This run uses the IHP SG13G2 PDK with a modified .lib file. The gates' delay, capacitance and power values were changed, so the results differ from those of the original IHP SG13G2. The other PDK files (.lef, .gds, wire RC) are unchanged.

--- config.mk ---
export PLATFORM = ihp-sg13g2
export DESIGN_NAME = i2c_master_tx_engine
export DESIGN_NICKNAME = d
export VERILOG_FILES = /design/src/rtl/i2c_master_tx_engine.sv
export SDC_FILE = /design/constraint.sdc
export NUM_CORES = 1
export LEC_CHECK = 0
export ABC_AREA = 0
export BUFFER_PORTS_ARGS = -buffer_cell sg13g2_buf_2
export CORE_UTILIZATION = 62
export CTS_CLUSTER_SIZE = 7
export DETAILED_ROUTE_END_ITERATION = 7
export GPL_ROUTABILITY_DRIVEN = 0
export LIB_FILES = /design/modified/sg13g2_stdcell_typ_1p20V_25C.lib
export PLACE_DENSITY_LB_ADDON = 0.1
export SLEW_MARGIN = 20
export SYNTH_ARGS = -nofsm -noshare
export SYNTH_HDL_FRONTEND = slang
export SYNTH_SLANG_ARGS = --single-unit
--- constraint.sdc ---
create_clock -name clk -period 2.8 [get_ports clk]
set_input_delay 0.42 -clock clk [delete_from_list [all_inputs] [get_ports clk]]
set_output_delay 0.42 -clock clk [all_outputs]
set_load 0.01 [all_outputs]
--- src/rtl/i2c_master_tx_engine.sv ---
// -----------------------------------------------------------------------------
// i2c_master_tx_engine
//
// Bit/byte engine for an I2C master write. It serialises START, the 7-bit
// slave address plus W bit, then as many transmit-FIFO bytes as are present,
// and finally a STOP. Every bit is split into four "quarters" of CLKDIV clk
// cycles each, so SDA can change while SCL is low and stay stable while SCL
// is high.
//
// Ports:
//   clk              system clock
//   reset            asynchronous, active-low reset
//   start            one-cycle request to begin a transaction (ignored when busy)
//   slave_address    7-bit target address, sampled when start is accepted
//   fifo_rd_data     head-of-FIFO byte, valid while fifo_empty = 0
//   fifo_empty       transmit FIFO empty flag
//   fifo_rd_request  one-cycle pop strobe, coincident with the shift load
//   busy             high from start acceptance until the done cycle
//   ack_error        sticky NACK flag, cleared by the next accepted start
//   done             one-cycle pulse at the end of STOP
//   I2C_SCL          SCL level (1 = released)
//   I2C_SDA_OE       1 = pull SDA low, 0 = release
//   I2C_SDA_IN       sampled SDA pin level
// -----------------------------------------------------------------------------
module i2c_master_tx_engine #(
  parameter int CLKDIV = 125,
  parameter int CW     = 16
) (
  input  logic       clk,
  input  logic       reset,
  input  logic       start,
  input  logic [6:0] slave_address,
  input  logic [7:0] fifo_rd_data,
  input  logic       fifo_empty,
  output logic       fifo_rd_request,
  output logic       busy,
  output logic       ack_error,
  output logic       done,
  output logic       I2C_SCL,
  output logic       I2C_SDA_OE,
  input  logic       I2C_SDA_IN
);

  typedef enum logic [2:0] {
    ST_IDLE  = 3'd0,
    ST_START = 3'd1,
    ST_BIT   = 3'd2,
    ST_ACK   = 3'd3,
    ST_STOP  = 3'd4
  } state_t;

  localparam logic [CW-1:0] CNT_LAST = CW'(CLKDIV - 1);

  state_t        state_reg, state_next;
  logic [1:0]    q_reg, q_next;            // quarter index inside the phase
  logic [2:0]    bit_reg, bit_next;        // bit index inside the byte
  logic [7:0]    shift_reg, shift_next;    // MSB is the bit on the wire
  logic [CW-1:0] cnt_reg, cnt_next;        // quarter-period counter
  logic          ack_sample_reg, ack_sample_next;
  logic          ack_error_reg, ack_error_next;
  logic          done_reg, done_next;
  logic          busy_reg, busy_next;
  logic          scl_reg, scl_next;
  logic          sda_oe_reg, sda_oe_next;
  logic          tick;
  logic          rd_req;

  // Bus levels {scl, sda_oe} for a given phase/quarter. The line registers
  // are loaded from the *next* state so SCL/SDA come straight from flops and
  // never glitch on a multi-bit state change.
  function automatic logic [1:0] line_levels(input state_t st,
                                             input logic [1:0] q,
                                             input logic b);
    logic [1:0] lv;
    case (st)
      // SDA falls while SCL is high, then SCL drops in Q2 with SDA still low.
      ST_START: lv = {(q != 2'd2), 1'b1};
      // Data is driven for the whole slot; SCL is high only in Q1/Q2.
      ST_BIT:   lv = {((q == 2'd1) || (q == 2'd2)), ~b};
      // Released so the slave can answer.
      ST_ACK:   lv = {((q == 2'd1) || (q == 2'd2)), 1'b0};
      // SDA held low until SCL is high, then released in Q2 (STOP condition).
      ST_STOP:  lv = {(q != 2'd0), (q[1] == 1'b0)};
      default:  lv = 2'b10;
    endcase
    return lv;
  endfunction

  // ---------------------------------------------------------------------------
  // State register
  // ---------------------------------------------------------------------------
  always_ff @(posedge clk or negedge reset) begin
    if (!reset) begin
      state_reg      <= ST_IDLE;
      q_reg          <= 2'd0;
      bit_reg        <= 3'd0;
      shift_reg      <= 8'h00;
      cnt_reg        <= '0;
      ack_sample_reg <= 1'b0;
      ack_error_reg  <= 1'b0;
      done_reg       <= 1'b0;
      busy_reg       <= 1'b0;
      scl_reg        <= 1'b1;
      sda_oe_reg     <= 1'b0;
    end else begin
      state_reg      <= state_next;
      q_reg          <= q_next;
      bit_reg        <= bit_next;
      shift_reg      <= shift_next;
      cnt_reg        <= cnt_next;
      ack_sample_reg <= ack_sample_next;
      ack_error_reg  <= ack_error_next;
      done_reg       <= done_next;
      busy_reg       <= busy_next;
      scl_reg        <= scl_next;
      sda_oe_reg     <= sda_oe_next;
    end
  end

  // ---------------------------------------------------------------------------
  // Next-state and output logic
  // ---------------------------------------------------------------------------
  always_comb begin
    state_next      = state_reg;
    q_next          = q_reg;
    bit_next        = bit_reg;
    shift_next      = shift_reg;
    ack_sample_next = ack_sample_reg;
    ack_error_next  = ack_error_reg;
    done_next       = 1'b0;
    rd_req          = 1'b0;

    tick = (cnt_reg == CNT_LAST);

    // The counter only runs inside a transaction so every phase starts
    // from a full quarter.
    if (state_reg == ST_IDLE) begin
      cnt_next = '0;
    end else if (tick) begin
      cnt_next = '0;
    end else begin
      cnt_next = cnt_reg + CW'(1);
    end

    case (state_reg)
      ST_IDLE: begin
        // A start arriving in the done cycle is dropped on purpose so the
        // register block sees a clean done before anything new begins.
        if (start && !done_reg) begin
          shift_next     = {slave_address, 1'b0};
          ack_error_next = 1'b0;
          bit_next       = 3'd0;
          q_next         = 2'd0;
          state_next     = ST_START;
        end
      end

      ST_START: begin
        if (tick) begin
          if (q_reg == 2'd2) begin
            q_next     = 2'd0;
            state_next = ST_BIT;
          end else begin
            q_next = q_reg + 2'd1;
          end
        end
      end

      ST_BIT: begin
        if (tick) begin
          if (q_reg == 2'd3) begin
            q_next     = 2'd0;
            shift_next = {shift_reg[6:0], 1'b0};
            if (bit_reg == 3'd7) begin
              bit_next   = 3'd0;
              state_next = ST_ACK;
            end else begin
              bit_next = bit_reg + 3'd1;
            end
          end else begin
            q_next = q_reg + 2'd1;
          end
        end
      end

      ST_ACK: begin
        if (tick) begin
          // Sample in the middle of the SCL-high window.
          if (q_reg == 2'd1) begin
            ack_sample_next = I2C_SDA_IN;
          end
          if (q_reg == 2'd3) begin
            q_next = 2'd0;
            if (ack_sample_reg) begin
              ack_error_next = 1'b1;
              state_next     = ST_STOP;
            end else if (fifo_empty) begin
              state_next = ST_STOP;
            end else begin
              // Pop and load in the same cycle: the byte consumed is exactly
              // the one presented on fifo_rd_data.
              rd_req     = 1'b1;
              shift_next = fifo_rd_data;
              state_next = ST_BIT;
            end
          end else begin
            q_next = q_reg + 2'd1;
          end
        end
      end

      ST_STOP: begin
        if (tick) begin
          if (q_reg == 2'd3) begin
            q_next     = 2'd0;
            done_next  = 1'b1;
            state_next = ST_IDLE;
          end else begin
            q_next = q_reg + 2'd1;
          end
        end
      end

      default: begin
        state_next = ST_IDLE;
        q_next     = 2'd0;
      end
    endcase

    busy_next                 = (state_next != ST_IDLE);
    {scl_next, sda_oe_next}   = line_levels(state_next, q_next, shift_next[7]);
  end

  assign fifo_rd_request = rd_req;
  assign busy            = busy_reg;
  assign ack_error       = ack_error_reg;
  assign done            = done_reg;
  assign I2C_SCL         = scl_reg;
  assign I2C_SDA_OE      = sda_oe_reg;

endmodule
--- ihp-sg13g2_excerpts/config.mk ---
# Some lines of ihp-sg13g2/config.mk
# A value set with ?= is a default, which the design's own settings replace.
export DONT_USE_CELLS += \
sg13g2_lgcp_1 \
sg13g2_sighold \
sg13g2_slgcp_1 \
sg13g2_dfrbp_2
export IO_PLACER_V ?= Metal2
export IO_PLACER_H ?= Metal3
export MIN_ROUTING_LAYER    ?= Metal2
export MAX_ROUTING_LAYER    ?= Metal5
--- ihp-sg13g2_excerpts/tech.lef ---
# Some lines of ihp-sg13g2/lef/sg13g2_tech.lef
LAYER Metal1
  TYPE ROUTING ;
  DIRECTION HORIZONTAL ;
  PITCH 0.42 ;
  WIDTH 0.16 ;
END Metal1
LAYER Metal2
  TYPE ROUTING ;
  DIRECTION VERTICAL ;
  PITCH 0.48 ;
  WIDTH 0.20 ;
END Metal2
LAYER Metal3
  TYPE ROUTING ;
  DIRECTION HORIZONTAL ;
  PITCH 0.42 ;
  WIDTH 0.20 ;
END Metal3
LAYER Metal4
  TYPE ROUTING ;
  DIRECTION VERTICAL ;
  PITCH 0.48 ;
  WIDTH 0.20 ;
END Metal4
LAYER Metal5
  TYPE ROUTING ;
  DIRECTION HORIZONTAL ;
  PITCH 0.42 ;
  WIDTH 0.20 ;
END Metal5
# Some lines of ihp-sg13g2/lef/sg13g2_stdcell.lef
SITE CoreSite
  CLASS CORE ;
  SIZE 0.48 BY 3.78 ;
END CoreSite
--- ihp-sg13g2_excerpts/setRC.tcl ---
# Some lines of ihp-sg13g2/setRC.tcl
# Resistance in kohm and capacitance in pF, per um of wire. Final timing uses extracted values instead.
set_layer_rc -layer Metal2 -resistance 2.53519E-03 -capacitance 1.69121E-04
set_layer_rc -layer Metal3 -resistance 1.54329E-03 -capacitance 1.82832E-04
set_layer_rc -layer Metal4 -resistance 6.31424E-04 -capacitance 1.66454E-04
set_layer_rc -layer Metal5 -resistance 6.84051E-04 -capacitance 8.57431E-05
set_wire_rc -signal -resistance 2.07259E-03 -capacitance 1.73072E-04
set_wire_rc -clock -resistance 2.48603E-03 -capacitance 1.44812E-04
--- ihp-sg13g2_excerpts/modified/cells.lib ---
/* Modified .lib (not the original IHP SG13G2 values) */
/* Excerpt of the modified library that the flow read. It holds, for a selection of cell families,
   the type with the most total area after synthesis of the first run. It also covers part of the
   worst setup path after layout of the first run. Delay tables are given for some arcs of that
   path, cut to the rows and columns near its slews and loads. Further tables are examples, with
   their first few index points only. Other cells, attributes and tables are omitted. */
/* /design/modified/sg13g2_stdcell_typ_1p20V_25C.lib (modified) */
library (sg13g2_stdcell_typ_1p20V_25C) {
  delay_model : table_lookup;
  capacitive_load_unit (1,pf);
  leakage_power_unit : "1pW";
  time_unit : "1ns";
  voltage_unit : "1V";
  nom_voltage : 1.2;
  power_lut_template (POWER_7x7ds1) {
    variable_1 : input_transition_time;
    variable_2 : total_output_net_capacitance;
  }
  lu_table_template (TIMING_DELAY_7x7ds1) {
    variable_1 : input_net_transition;
    variable_2 : total_output_net_capacitance;
  }
  power_lut_template (passive_POWER_7x1ds1) {
    variable_1 : input_transition_time;
  }
  cell (sg13g2_a22oi_1) {
    area : 10.8486;
    cell_leakage_power : 309.669;
    pin (Y) {
      direction : "output";
      function : "!((A1*A2)+(B1*B2))";
      timing () {
        related_pin : "A1";
        timing_sense : negative_unate;
        timing_type : combinational;
        cell_rise (TIMING_DELAY_7x7ds1) {
          index_1 ("0.0186, 0.0966, 0.174");
          index_2 ("0.001, 0.0234, 0.039");
          values ( \
            "0.052453, 0.179983, 0.267469", \
            "0.0795672, 0.21229, 0.300137", \
            "0.095691, 0.239182, 0.327814" \
          );
        }
      }
    }
    pin (A1) {
      direction : "input";
      capacitance : 0.00251392;
    }
    pin (A2) {
      direction : "input";
      capacitance : 0.00250751;
    }
    pin (B1) {
      direction : "input";
      capacitance : 0.00246067;
    }
    pin (B2) {
      direction : "input";
      capacitance : 0.00244247;
    }
  }
  cell (sg13g2_and4_1) {
    area : 14.5152;
    cell_leakage_power : 332.681;
    pin (X) {
      direction : "output";
      function : "(A*B*C*D)";
      timing () {
        related_pin : "A";
        timing_sense : positive_unate;
        timing_type : combinational;
        cell_rise (TIMING_DELAY_7x7ds1) {
          index_1 ("0.0186, 0.0966");
          index_2 ("0.001, 0.0234, 0.039");
          values ( \
            "0.0773724, 0.133722, 0.164708", \
            "0.0978248, 0.154641, 0.185572" \
          );
        }
      }
    }
    pin (A) {
      direction : "input";
      capacitance : 0.00227498;
    }
    pin (B) {
      direction : "input";
      capacitance : 0.00239596;
    }
    pin (C) {
      direction : "input";
      capacitance : 0.00239154;
    }
    pin (D) {
      direction : "input";
      capacitance : 0.00239918;
    }
  }
  cell (sg13g2_buf_1) {
    area : 7.2576;
    cell_leakage_power : 138.999;
    pin (X) {
      direction : "output";
      function : "A";
    }
    pin (A) {
      direction : "input";
      capacitance : 0.00183335;
    }
  }
  cell (sg13g2_buf_2) {
    area : 9.072;
    pin (X) {
      direction : "output";
      function : "A";
      timing () {
        related_pin : "A";
        timing_sense : positive_unate;
        timing_type : combinational;
        cell_rise (TIMING_DELAY_7x7ds1) {
          index_1 ("0.174, 0.3294");
          index_2 ("0.001, 0.0468");
          values ( \
            "0.10125, 0.163769", \
            "0.131401, 0.197557" \
          );
        }
      }
    }
    pin (A) {
      direction : "input";
      capacitance : 0.0021216;
    }
  }
  cell (sg13g2_dfrbpq_1) {
    area : 48.9888;
    cell_leakage_power : 689.197;
    pin (Q) {
      direction : "output";
      function : "IQ";
      timing () {
        related_pin : "CLK";
        timing_sense : non_unate;
        timing_type : rising_edge;
        cell_fall (TIMING_DELAY_7x7ds1) {
          index_1 ("0.0186, 0.0966, 0.174");
          index_2 ("0.001, 0.0234, 0.039");
          values ( \
            "0.186685, 0.253033, 0.294915", \
            "0.232192, 0.298692, 0.34074", \
            "0.262784, 0.329249, 0.371251" \
          );
        }
      }
    }
    pin (CLK) {
      direction : "input";
      capacitance : 0.00335131;
      internal_power () {
        rise_power (passive_POWER_7x1ds1) {
          index_1 ("0.0186, 0.0966, 0.174");
          values ( \
            "0.0145818, 0.0140719, 0.0141067" \
          );
        }
      }
    }
    pin (D) {
      direction : "input";
      capacitance : 0.00171774;
    }
    pin (RESET_B) {
      direction : "input";
      capacitance : 0.00615486;
    }
    ff (IQ,IQN) {
      clear : "RESET_B'";
      clocked_on : "CLK";
      next_state : "D";
    }
  }
  cell (sg13g2_inv_1) {
    area : 5.4432;
    cell_leakage_power : 104.585;
    pin (Y) {
      direction : "output";
      function : "!(A)";
      timing () {
        related_pin : "A";
        timing_sense : negative_unate;
        timing_type : combinational;
        cell_rise (TIMING_DELAY_7x7ds1) {
          index_1 ("0.0186, 0.0966, 0.174");
          index_2 ("0.001, 0.0234");
          values ( \
            "0.0154235, 0.0636727", \
            "0.0298751, 0.0955342", \
            "0.0370945, 0.120773" \
          );
        }
      }
    }
    pin (A) {
      direction : "input";
      capacitance : 0.00352696;
    }
  }
  cell (sg13g2_mux2_1) {
    area : 18.144;
    cell_leakage_power : 443.41;
    pin (X) {
      direction : "output";
      function : "(!S*A0)+(S*A1)";
      timing () {
        related_pin : "A0";
        timing_sense : positive_unate;
        timing_type : combinational;
        cell_rise (TIMING_DELAY_7x7ds1) {
          index_1 ("0.0186, 0.0966");
          index_2 ("0.001, 0.0234");
          values ( \
            "0.0824283, 0.156109", \
            "0.119481, 0.193509" \
          );
        }
      }
    }
    pin (A0) {
      direction : "input";
      capacitance : 0.00236347;
    }
    pin (A1) {
      direction : "input";
      capacitance : 0.00245192;
    }
    pin (S) {
      direction : "input";
      capacitance : 0.00429276;
    }
  }
  cell (sg13g2_nand2_1) {
    area : 7.2576;
    cell_leakage_power : 182.803;
    pin (Y) {
      direction : "output";
      function : "!(A*B)";
      internal_power () {
        related_pin : "B";
        rise_power (POWER_7x7ds1) {
          index_1 ("0.0186, 0.0966");
          index_2 ("0.001, 0.0234");
          values ( \
            "0.00387466, 0.00416772", \
            "0.00357164, 0.00389733" \
          );
        }
      }
    }
    pin (A) {
      direction : "input";
      capacitance : 0.0026262;
    }
    pin (B) {
      direction : "input";
      capacitance : 0.00271009;
    }
  }
  cell (sg13g2_nand4_1) {
    area : 10.8864;
    pin (Y) {
      direction : "output";
      function : "!(A*B*C*D)";
      timing () {
        related_pin : "D";
        timing_sense : negative_unate;
        timing_type : combinational;
        cell_fall (TIMING_DELAY_7x7ds1) {
          index_1 ("0.0966, 0.174, 0.3294");
          index_2 ("0.001, 0.0234, 0.039, 0.0648");
          values ( \
            "0.113146, 0.301584, 0.429411, 0.640429", \
            "0.13156, 0.325973, 0.454359, 0.665345", \
            "0.15859, 0.368176, 0.49979, 0.712329" \
          );
        }
      }
    }
    pin (A) {
      direction : "input";
      capacitance : 0.00261264;
    }
    pin (B) {
      direction : "input";
      capacitance : 0.00273941;
    }
    pin (C) {
      direction : "input";
      capacitance : 0.00275645;
    }
    pin (D) {
      direction : "input";
      capacitance : 0.0027294;
    }
  }
  cell (sg13g2_nor2_1) {
    area : 7.2576;
    cell_leakage_power : 184.09;
    pin (Y) {
      direction : "output";
      function : "!(A+B)";
      internal_power () {
        related_pin : "B";
        rise_power (POWER_7x7ds1) {
          index_1 ("0.0186, 0.0966, 0.174");
          index_2 ("0.001, 0.0234");
          values ( \
            "0.00227585, 0.00270153", \
            "0.00219086, 0.00244346", \
            "0.00234786, 0.00242092" \
          );
        }
      }
    }
    pin (A) {
      direction : "input";
      capacitance : 0.00297987;
    }
    pin (B) {
      direction : "input";
      capacitance : 0.00286068;
    }
  }
  cell (sg13g2_nor4_2) {
    area : 21.7728;
    pin (Y) {
      direction : "output";
      function : "!(A+B+C+D)";
      timing () {
        related_pin : "B";
        timing_sense : negative_unate;
        timing_type : combinational;
        cell_rise (TIMING_DELAY_7x7ds1) {
          index_1 ("0.0186, 0.0966");
          index_2 ("0.001, 0.0468, 0.078");
          values ( \
            "0.131938, 0.472699, 0.701497", \
            "0.163397, 0.505806, 0.735061" \
          );
        }
      }
      timing () {
        related_pin : "C";
        timing_sense : negative_unate;
        timing_type : combinational;
        cell_rise (TIMING_DELAY_7x7ds1) {
          index_1 ("0.0186, 0.0966");
          index_2 ("0.001, 0.0468, 0.078");
          values ( \
            "0.113447, 0.454467, 0.683176", \
            "0.142805, 0.48686, 0.71626" \
          );
        }
      }
    }
    pin (A) {
      direction : "input";
      capacitance : 0.0056437;
    }
    pin (B) {
      direction : "input";
      capacitance : 0.00560282;
    }
    pin (C) {
      direction : "input";
      capacitance : 0.00555862;
    }
    pin (D) {
      direction : "input";
      capacitance : 0.00542329;
    }
  }
  cell (sg13g2_o21ai_1) {
    area : 9.072;
    cell_leakage_power : 207.69;
    pin (Y) {
      direction : "output";
      function : "!((A1+A2)*B1)";
      timing () {
        related_pin : "A1";
        timing_sense : negative_unate;
        timing_type : combinational;
        cell_rise (TIMING_DELAY_7x7ds1) {
          index_1 ("0.0186, 0.0966");
          index_2 ("0.001, 0.0234");
          values ( \
            "0.051468, 0.172193", \
            "0.0734182, 0.197145" \
          );
        }
      }
    }
    pin (A1) {
      direction : "input";
      capacitance : 0.00354013;
    }
    pin (A2) {
      direction : "input";
      capacitance : 0.00350763;
    }
    pin (B1) {
      direction : "input";
      capacitance : 0.00337011;
    }
  }
  cell (sg13g2_or2_2) {
    area : 10.8864;
    pin (X) {
      direction : "output";
      function : "(A+B)";
      timing () {
        related_pin : "A";
        timing_sense : positive_unate;
        timing_type : combinational;
        cell_fall (TIMING_DELAY_7x7ds1) {
          index_1 ("0.174, 0.3294, 0.6408, 1.263");
          index_2 ("0.001, 0.0468");
          values ( \
            "0.187155, 0.272808", \
            "0.227071, 0.31661", \
            "0.285585, 0.382146", \
            "0.364265, 0.474224" \
          );
        }
      }
    }
    pin (A) {
      direction : "input";
      capacitance : 0.00238241;
    }
    pin (B) {
      direction : "input";
      capacitance : 0.00221512;
    }
  }
  cell (sg13g2_or3_1) {
    area : 12.7008;
    cell_leakage_power : 237.75;
    pin (X) {
      direction : "output";
      function : "(A+B+C)";
    }
    pin (A) {
      direction : "input";
      capacitance : 0.0025164;
    }
    pin (B) {
      direction : "input";
      capacitance : 0.0024518;
    }
    pin (C) {
      direction : "input";
      capacitance : 0.00233099;
    }
  }
  cell (sg13g2_xnor2_1) {
    area : 14.5152;
    cell_leakage_power : 208.401;
    pin (Y) {
      direction : "output";
      function : "!(A^B)";
      timing () {
        related_pin : "A";
        timing_sense : non_unate;
        timing_type : combinational;
        cell_rise (TIMING_DELAY_7x7ds1) {
          index_1 ("0.0186, 0.0966");
          index_2 ("0.001, 0.0234, 0.039");
          values ( \
            "0.0598357, 0.205057, 0.303982", \
            "0.0901316, 0.240441, 0.339767" \
          );
        }
      }
    }
    pin (A) {
      direction : "input";
      capacitance : 0.00528448;
    }
    pin (B) {
      direction : "input";
      capacitance : 0.00478301;
    }
  }
}
(results with the modified .lib)
; ---- Cells and area after synthesis of the first run, for the excerpt's cell types
[synth_cell_usage]
columns = lib_cell, count, total_area_um2
row1 = dfrbpq_1, 38, 1861.6
row2 = nor2_1, 31, 225.0
row3 = nand2_1, 28, 203.2
row4 = xnor2_1, 9, 130.6
row5 = o21ai_1, 14, 127.0
row6 = a22oi_1, 9, 97.6
row7 = mux2_1, 5, 90.7
row8 = nor4_2, 3, 65.3
row9 = inv_1, 11, 59.9
row10 = nand4_1, 5, 54.4
row11 = and4_1, 3, 43.5
row12 = or3_1, 3, 38.1
row13 = buf_1, 4, 29.0
row14 = or2_2, 1, 10.9
row15 = other types (17), 55, 578.8
row16 = all cells, 219, 3615.8

; ---- Worst setup path after layout of the first run, arc by arc
; With extracted wires. A load is pins plus wire; the timer also models wire resistance, so a delay can differ from the table's value at that load.
[layout_path_start]
kind = register -> output
launch_clk_at_ns = 0.1800
[layout_path_arcs]
columns = lib_cell, pins, edge_in_out, input_wire_delay_ns, input_slew_ns, load_pF, cell_delay_ns
row1 = dfrbpq_1, CLK->Q, rise->fall, 0.0000, 0.0359, 0.0226, 0.2607
row2 = nor4_2, B->Y, fall->rise, 0.0002, 0.0926, 0.0082, 0.2154
row3 = nand4_1, D->Y, rise->fall, 0.0001, 0.1638, 0.0298, 0.3751
row4 = or2_2, A->X, fall->fall, 0.0004, 0.3618, 0.0208, 0.2721
row5 = nor4_2, C->Y, fall->rise, 0.0003, 0.0692, 0.0092, 0.1942
row6 = buf_2, A->X, rise->rise, 0.0001, 0.1758, 0.0138, 0.1190
[layout_path_end]
arrival_ns = 1.6178
required_time_ns = 2.3800
slack_ns = 0.7622

(results with the modified .lib)
==> flow_summary.yaml, run 1 <==
clocking:
  hold_buffers: 0
  worstSkewPairLatency_ps: 180
  postCtsSetupRepairBufs: 0
  cts_tree: "done"
  cts_htree_levels: 3
  cts.clk_slew.worst_paths_ps: 40
  clock-sinks: 38
  cts_resized: 0
  clk_path_buf_depth: 2
  clockRootBuffer: "buf_4"
  numCtsBuffers: 9
power:
  combPwrFrac: 0.113
  intPower_mw: 1.40
  switching_power_uw: 263
  switching_share: 0.158
  total_power_mw: 1.67
  p_clk_frac: 0.188
  ir_drop_mv: 3.65
  cellPowerDensity_nw_per_um2: 415
  cellLeakagePower_nw: 187
  seq_power_share: 0.699
synthesis:
  syn_area_per_cell_um2: 16.5
  ys_types: 31
  ys_seq_area_frac: 0.515
  ys_ff_latch: 38
  synth_nets: 239
  ys.warnings.count: 1
  syn-instance-count: 219
  synth_area_um2: 3620
detailed_routing:
  ant_nets: 0
  vias: 1731
  drc: 0
  wire_per_inst_um: 24.8
  drtIter0Drc: 218
  viasPerCell: 6.61
  drt-pass1-iter-count: 4
  wl_um: 6490
setup_path:
  path_class: "reg -> out"
  required_ps: 2380
  cp_max_fo: 8
  regToRegSetupSlack_ps: 930
  worstSetupStartpointType: "register"
  critical_path_arrival_ps: 1620
  cp-end-kind: "output pin"
  r2r-start: "cnt_reg[9]"
  reg2reg_to: "I2C_SCL"
  worstRegToRegCells: 7
layout:
  insertedDiodeCount: 0
  post-route-util: 0.738
  drive_gt1_frac: 0.160
  area.growth.synth_to_final_pct: 11.2
  largest_reg_flops: 16
  final_cell_mix: "dfrbpq_1 (38), nor2_1 (31), nand2_1 (28)"
  nets: 282
  fin_cells: 262
  layout_commonest_cell: "dfrbpq_1"
  n_fill_cell: 231
floorplan:
  initial_core_util: 0.664
  ios: 26
  fp.dieArea_um2: 12400
  core_area_um2: 5450
  die_w_um: 111
  nWellTaps: 0
  die_h_um: 111
  rows: 19
worst_hold_path:
  min_path_type: "reg -> reg"
  worstHoldEndpoint: "ack_error"
  hold_depth: 2
  hp-start: "ack_error"
sta:
  min_period_over_period: 0.728
  hold_viol_final: 0
  fin_ws_ps: 762
  slew_viol_final: 0
  skew_ps: 6.40
  fin_setup_tns_ps: 0
  drv_fanout: 0
  rsz0062_at_grt: "false"
  tightest_slew_ps: 362
  period_needed_ps: 2040
  slew_headroom: 0.856
  fmax_mhz: 491
  setup_viol: 0
run_status:
  run_status: "finished clean"
place:
  dp_cells: 251
  place.port_buffers: 25
  hpwl_um: 5140
  dp_worst_setup_slack_ps: 951
flow_run:
  maxCapViolCount: 0
global_route:
  grt_pass1_wl_um: 10800
  grt_pass1_vias: 1660
  grt_max_degree: 9
  antenna_found_initial: 0
  grt_remaining_overflow: 0
  grt_usage: 0.0791
[worst max-delay path: stages, from the launching register on]
cell and delay [ps]:
dfrbpq_1 260, nor4_2 220, nand4_1 380, or2_2 270
nor4_2 190, buf_2 120
[cells in the mapped netlist]
library cell / instances / area share
a21o_1: 1 / 0.0035
a21oi_1: 9 / 0.023
a22oi_1: 9 / 0.027
and2_1: 4 / 0.010
and3_1: 1 / 0.0035
and4_1: 3 / 0.012
and4_2: 1 / 0.0045
buf_1: 4 / 0.0080
buf_4: 2 / 0.0080
dfrbpq_1: 38 / 0.51
inv_1: 11 / 0.017
mux2_1: 5 / 0.025
nand2_1: 28 / 0.056
nand2b_1: 2 / 0.0050
nand3_1: 12 / 0.030
nand4_1: 5 / 0.015
nor2_1: 31 / 0.062
nor2_2: 1 / 0.0030
nor2b_1: 3 / 0.0075
nor3_1: 6 / 0.015
nor3_2: 1 / 0.0045
nor4_1: 1 / 0.0030
nor4_2: 3 / 0.018
o21ai_1: 14 / 0.035
or2_1: 3 / 0.0075
or2_2: 1 / 0.0030
or3_1: 3 / 0.011
or3_2: 1 / 0.0040
or4_1: 1 / 0.0040
xnor2_1: 9 / 0.036
xor2_1: 6 / 0.024
[through the flow]
stage / area, um^2 / hold WS (ps)
after CTS: 4020 / 325
after global placement: 3880 / 308
final: 4020 / 325
after global routing: 4020 / 360
after detailed placement: 3880 / 314
after floorplan: 3620 / 312
[power groups by stage]
stage	clock (mW)	sequential, mW	combinational (mW)
5_1_grt	0.347	1.17	0.208
3_3_place_gp	0	1.17	0.174
6_report	0.314	1.17	0.188
3_5_place_dp	0	1.17	0.183
2_1_floorplan	0	1.16	0.134
4_1_cts	0.319	1.16	0.187
[cell type report]
type	instances	area, um^2	share of cell area
clock buffer	9	131	0.0325
clock inverter	2	10.9	0.00271
inverter	11	59.9	0.0149
multi-input combinational	164	1640	0.407
sequential	38	1860	0.463
timing repair buffer	38	321	0.0799
[layer usage]
metal	track usage	part of all wire	up-vias	wire length, um
Metal1	-	-	876	-
Metal2	0.228	0.57	775	3700
Metal3	0.103	0.37	80	2400
Metal4	0.00117	0.061	0	397
Metal5	0	0	-	0
[logic make-up after synthesis]
group | after synthesis | share of synthesized area
simple gates | 111 | 0.279
flops | 38 | 0.515
compound gates | 33 | 0.0882
buf+inv | 17 | 0.0326
xor+xnor | 15 | 0.0602
mux | 5 | 0.0251
[worst max path at each step]
stage / startpoint / end / slack, ps / cells after the start
floorplan: cnt_reg[9] / fifo_rd_request / 1220 / 5
global placement: cnt_reg[9] / fifo_rd_request / 1010 / 5
detailed placement: cnt_reg[9] / I2C_SCL / 950 / 7
CTS: cnt_reg[9] / fifo_rd_request / 760 / 5
global route: cnt_reg[9] / fifo_rd_request / 600 / 5
finish: cnt_reg[9] / fifo_rd_request / 760 / 5
(Power assumes the default switching activity.)
==> inputs of run 2 (changes only) <==
--- a/config.mk
+++ b/config.mk
@@ -7,7 +7,7 @@
 export LEC_CHECK = 0
 export ABC_AREA = 0
 export BUFFER_PORTS_ARGS = -buffer_cell sg13g2_buf_2
-export CORE_UTILIZATION = 62
+export CORE_UTILIZATION = 57
 export CTS_CLUSTER_SIZE = 7
 export DETAILED_ROUTE_END_ITERATION = 7
 export GPL_ROUTABILITY_DRIVEN = 0
==> constraint.sdc (replaced) <==
create_clock -name clk -period 1.95 [get_ports clk]
set_input_delay 0.2925 -clock clk [delete_from_list [all_inputs] [get_ports clk]]
set_output_delay 0.2925 -clock clk [all_outputs]
set_load 0.01 [all_outputs]
(results with the modified .lib)
==> run 2 against run 1 <==
Against the previous run:
- first-iteration DRC count shrank 50%
- critical path depth is the same
- clock power grew 43%
- cell count grew 0.38%
- worst hold slack lost 28 ps
- via count shrank 1.7%
- sequential power grew 43%
- critical path type unchanged
- largest cell class unchanged
==> flow_summary.yaml, run 2 (synthesis results as in run 1) <==
layout:
  post-route-util: 0.673
  area.growth.synth_to_final_pct: 11.4
  largest_reg_flops: 16
  final_cell_mix: "dfrbpq_1 (38), nor2_1 (31), nand2_1 (28)"
  regArea_um2: 1860
  fin_cells: 263
  layout_commonest_cell: "dfrbpq_1"
  drive_gt1_frac: 0.160
  nets: 283
  multi_input_area_um2: 1640
  n_fill_cell: 310
  insertedDiodeCount: 0
sta:
  hold_viol_final: 0
  fmax_mhz: 572
  rsz0062_at_grt: "false"
  min_period_over_period: 0.897
  slew_headroom: 0.877
  slew_viol_final: 0
  fin_setup_tns_ps: 0
  period_needed_ps: 1750
  skew_ps: 5.14
  setup_viol: 0
  tightest_slew_ps: 309
  drv_fanout: 0
place:
  hpwl_um: 4920
  place.port_buffers: 25
  dp_cells: 252
floorplan:
  rows: 20
  fp.dieArea_um2: 13100
  initial_core_util: 0.604
  die_w_um: 115
  die_h_um: 115
  ios: 26
  core_area_um2: 5990
  nWellTaps: 0
clocking:
  cts.clk_slew.worst_paths_ps: 40
  clk_path_buf_depth: 2
  numCtsBuffers: 9
  cts_htree_levels: 3
  clockRootBuffer: "buf_4"
  cts_resized: 0
  hold_buffers: 0
  postCtsSetupRepairBufs: 0
  clock-sinks: 38
  cts_tree: "done"
  worstSkewPairLatency_ps: 180
setup_path:
  reg2reg_to: "I2C_SDA_OE"
  cp-end-kind: "output pin"
  crit_start: "cnt_reg[9]"
  path_class: "reg -> out"
  worstRegToRegCells: 8
  worstSetupStartpointType: "register"
  regToRegSetupSlack_ps: 260
  cp_max_fo: 4
  r2r-start: "cnt_reg[9]"
  required_ps: 1660
  critical_path_arrival_ps: 1460
worst_hold_path:
  hold_depth: 3
  worstHoldEndpoint: "shift_reg[5]"
  hp-start: "fifo_rd_data[5]"
  min_path_type: "in -> reg"
power:
  ir_drop_mv: 4.94
  combPwrFrac: 0.110
  switching_share: 0.152
  cellPowerDensity_nw_per_um2: 591
  intPower_mw: 2.02
  seq_power_share: 0.701
  total_power_mw: 2.38
  cellLeakagePower_nw: 230
  switching_power_uw: 362
  p_clk_frac: 0.189
run_status:
  run_status: "finished clean"
detailed_routing:
  vias: 1701
  wl_um: 6350
  ant_nets: 0
  drc: 0
  viasPerCell: 6.47
  drt-pass1-iter-count: 4
  drtIter0Drc: 108
  wire_per_inst_um: 24.1
global_route:
  grt_pass1_wl_um: 10300
  antenna_found_initial: 0
  grt_pass1_vias: 1698
  grt_remaining_overflow: 0
  grt_usage: 0.0719
  grt_max_degree: 9
flow_run:
  maxCapViolCount: 0
-- run 2: final cells by class --
class / instances / share of cell area
clock inverters: 2 / 0.00270
clock buffers: 9 / 0.0324
inverters: 11 / 0.0149
repair buffers: 39 / 0.0815
multi-input cells: 164 / 0.406
flip-flops and latches: 38 / 0.462
-- run 2: worst max-delay path by stage --
| stage | to | cells after the start | slack, ps |
|---|---|---|---|
| 4_1_cts | fifo_rd_request | 5 | 190 |
| 3_3_place_gp | I2C_SDA_OE | 8 | 360 |
| 6_report | fifo_rd_request | 5 | 200 |
| 5_1_grt | fifo_rd_request | 5 | 70 |
| 2_1_floorplan | I2C_SDA_OE | 8 | 420 |
| 3_5_place_dp | I2C_SDA_OE | 8 | 300 |
-- run 2: power groups by stage --
stage / clock network, mW / logic [mW] / registers, mW
global placement: 0 / 0.249 / 1.68
detailed placement: 0 / 0.260 / 1.68
CTS: 0.463 / 0.263 / 1.67
floorplan: 0 / 0.192 / 1.67
global route: 0.503 / 0.288 / 1.68
finish: 0.450 / 0.262 / 1.67
-- run 2: through the flow --
step / hold slack (ps) / setup WS (ps) / cell area [um^2]
finish: 297 / 201 / 4030
global placement: 309 / 362 / 3890
detailed placement: 314 / 301 / 3890
CTS: 291 / 194 / 4030
global route: 287 / 69.7 / 4030
floorplan: 312 / 422 / 3620
-- run 2: metal layers --
| layer | up-vias | routed length, um | track usage |
|---|---|---|---|
| Metal1 | 872 | - | - |
| Metal2 | 757 | 3470 | 0.194 |
| Metal3 | 70 | 2540 | 0.103 |
| Metal4 | 2 | 338 | 0.00221 |
| Metal5 | - | 7 | 0 |
-- run 2: worst max-delay path: stages (launching register included) --
cell and delay, ps:
dfrbpq_1 260, nor4_2 230, nand4_1 250, or2_2 240
nor4_2 190, buf_2 120
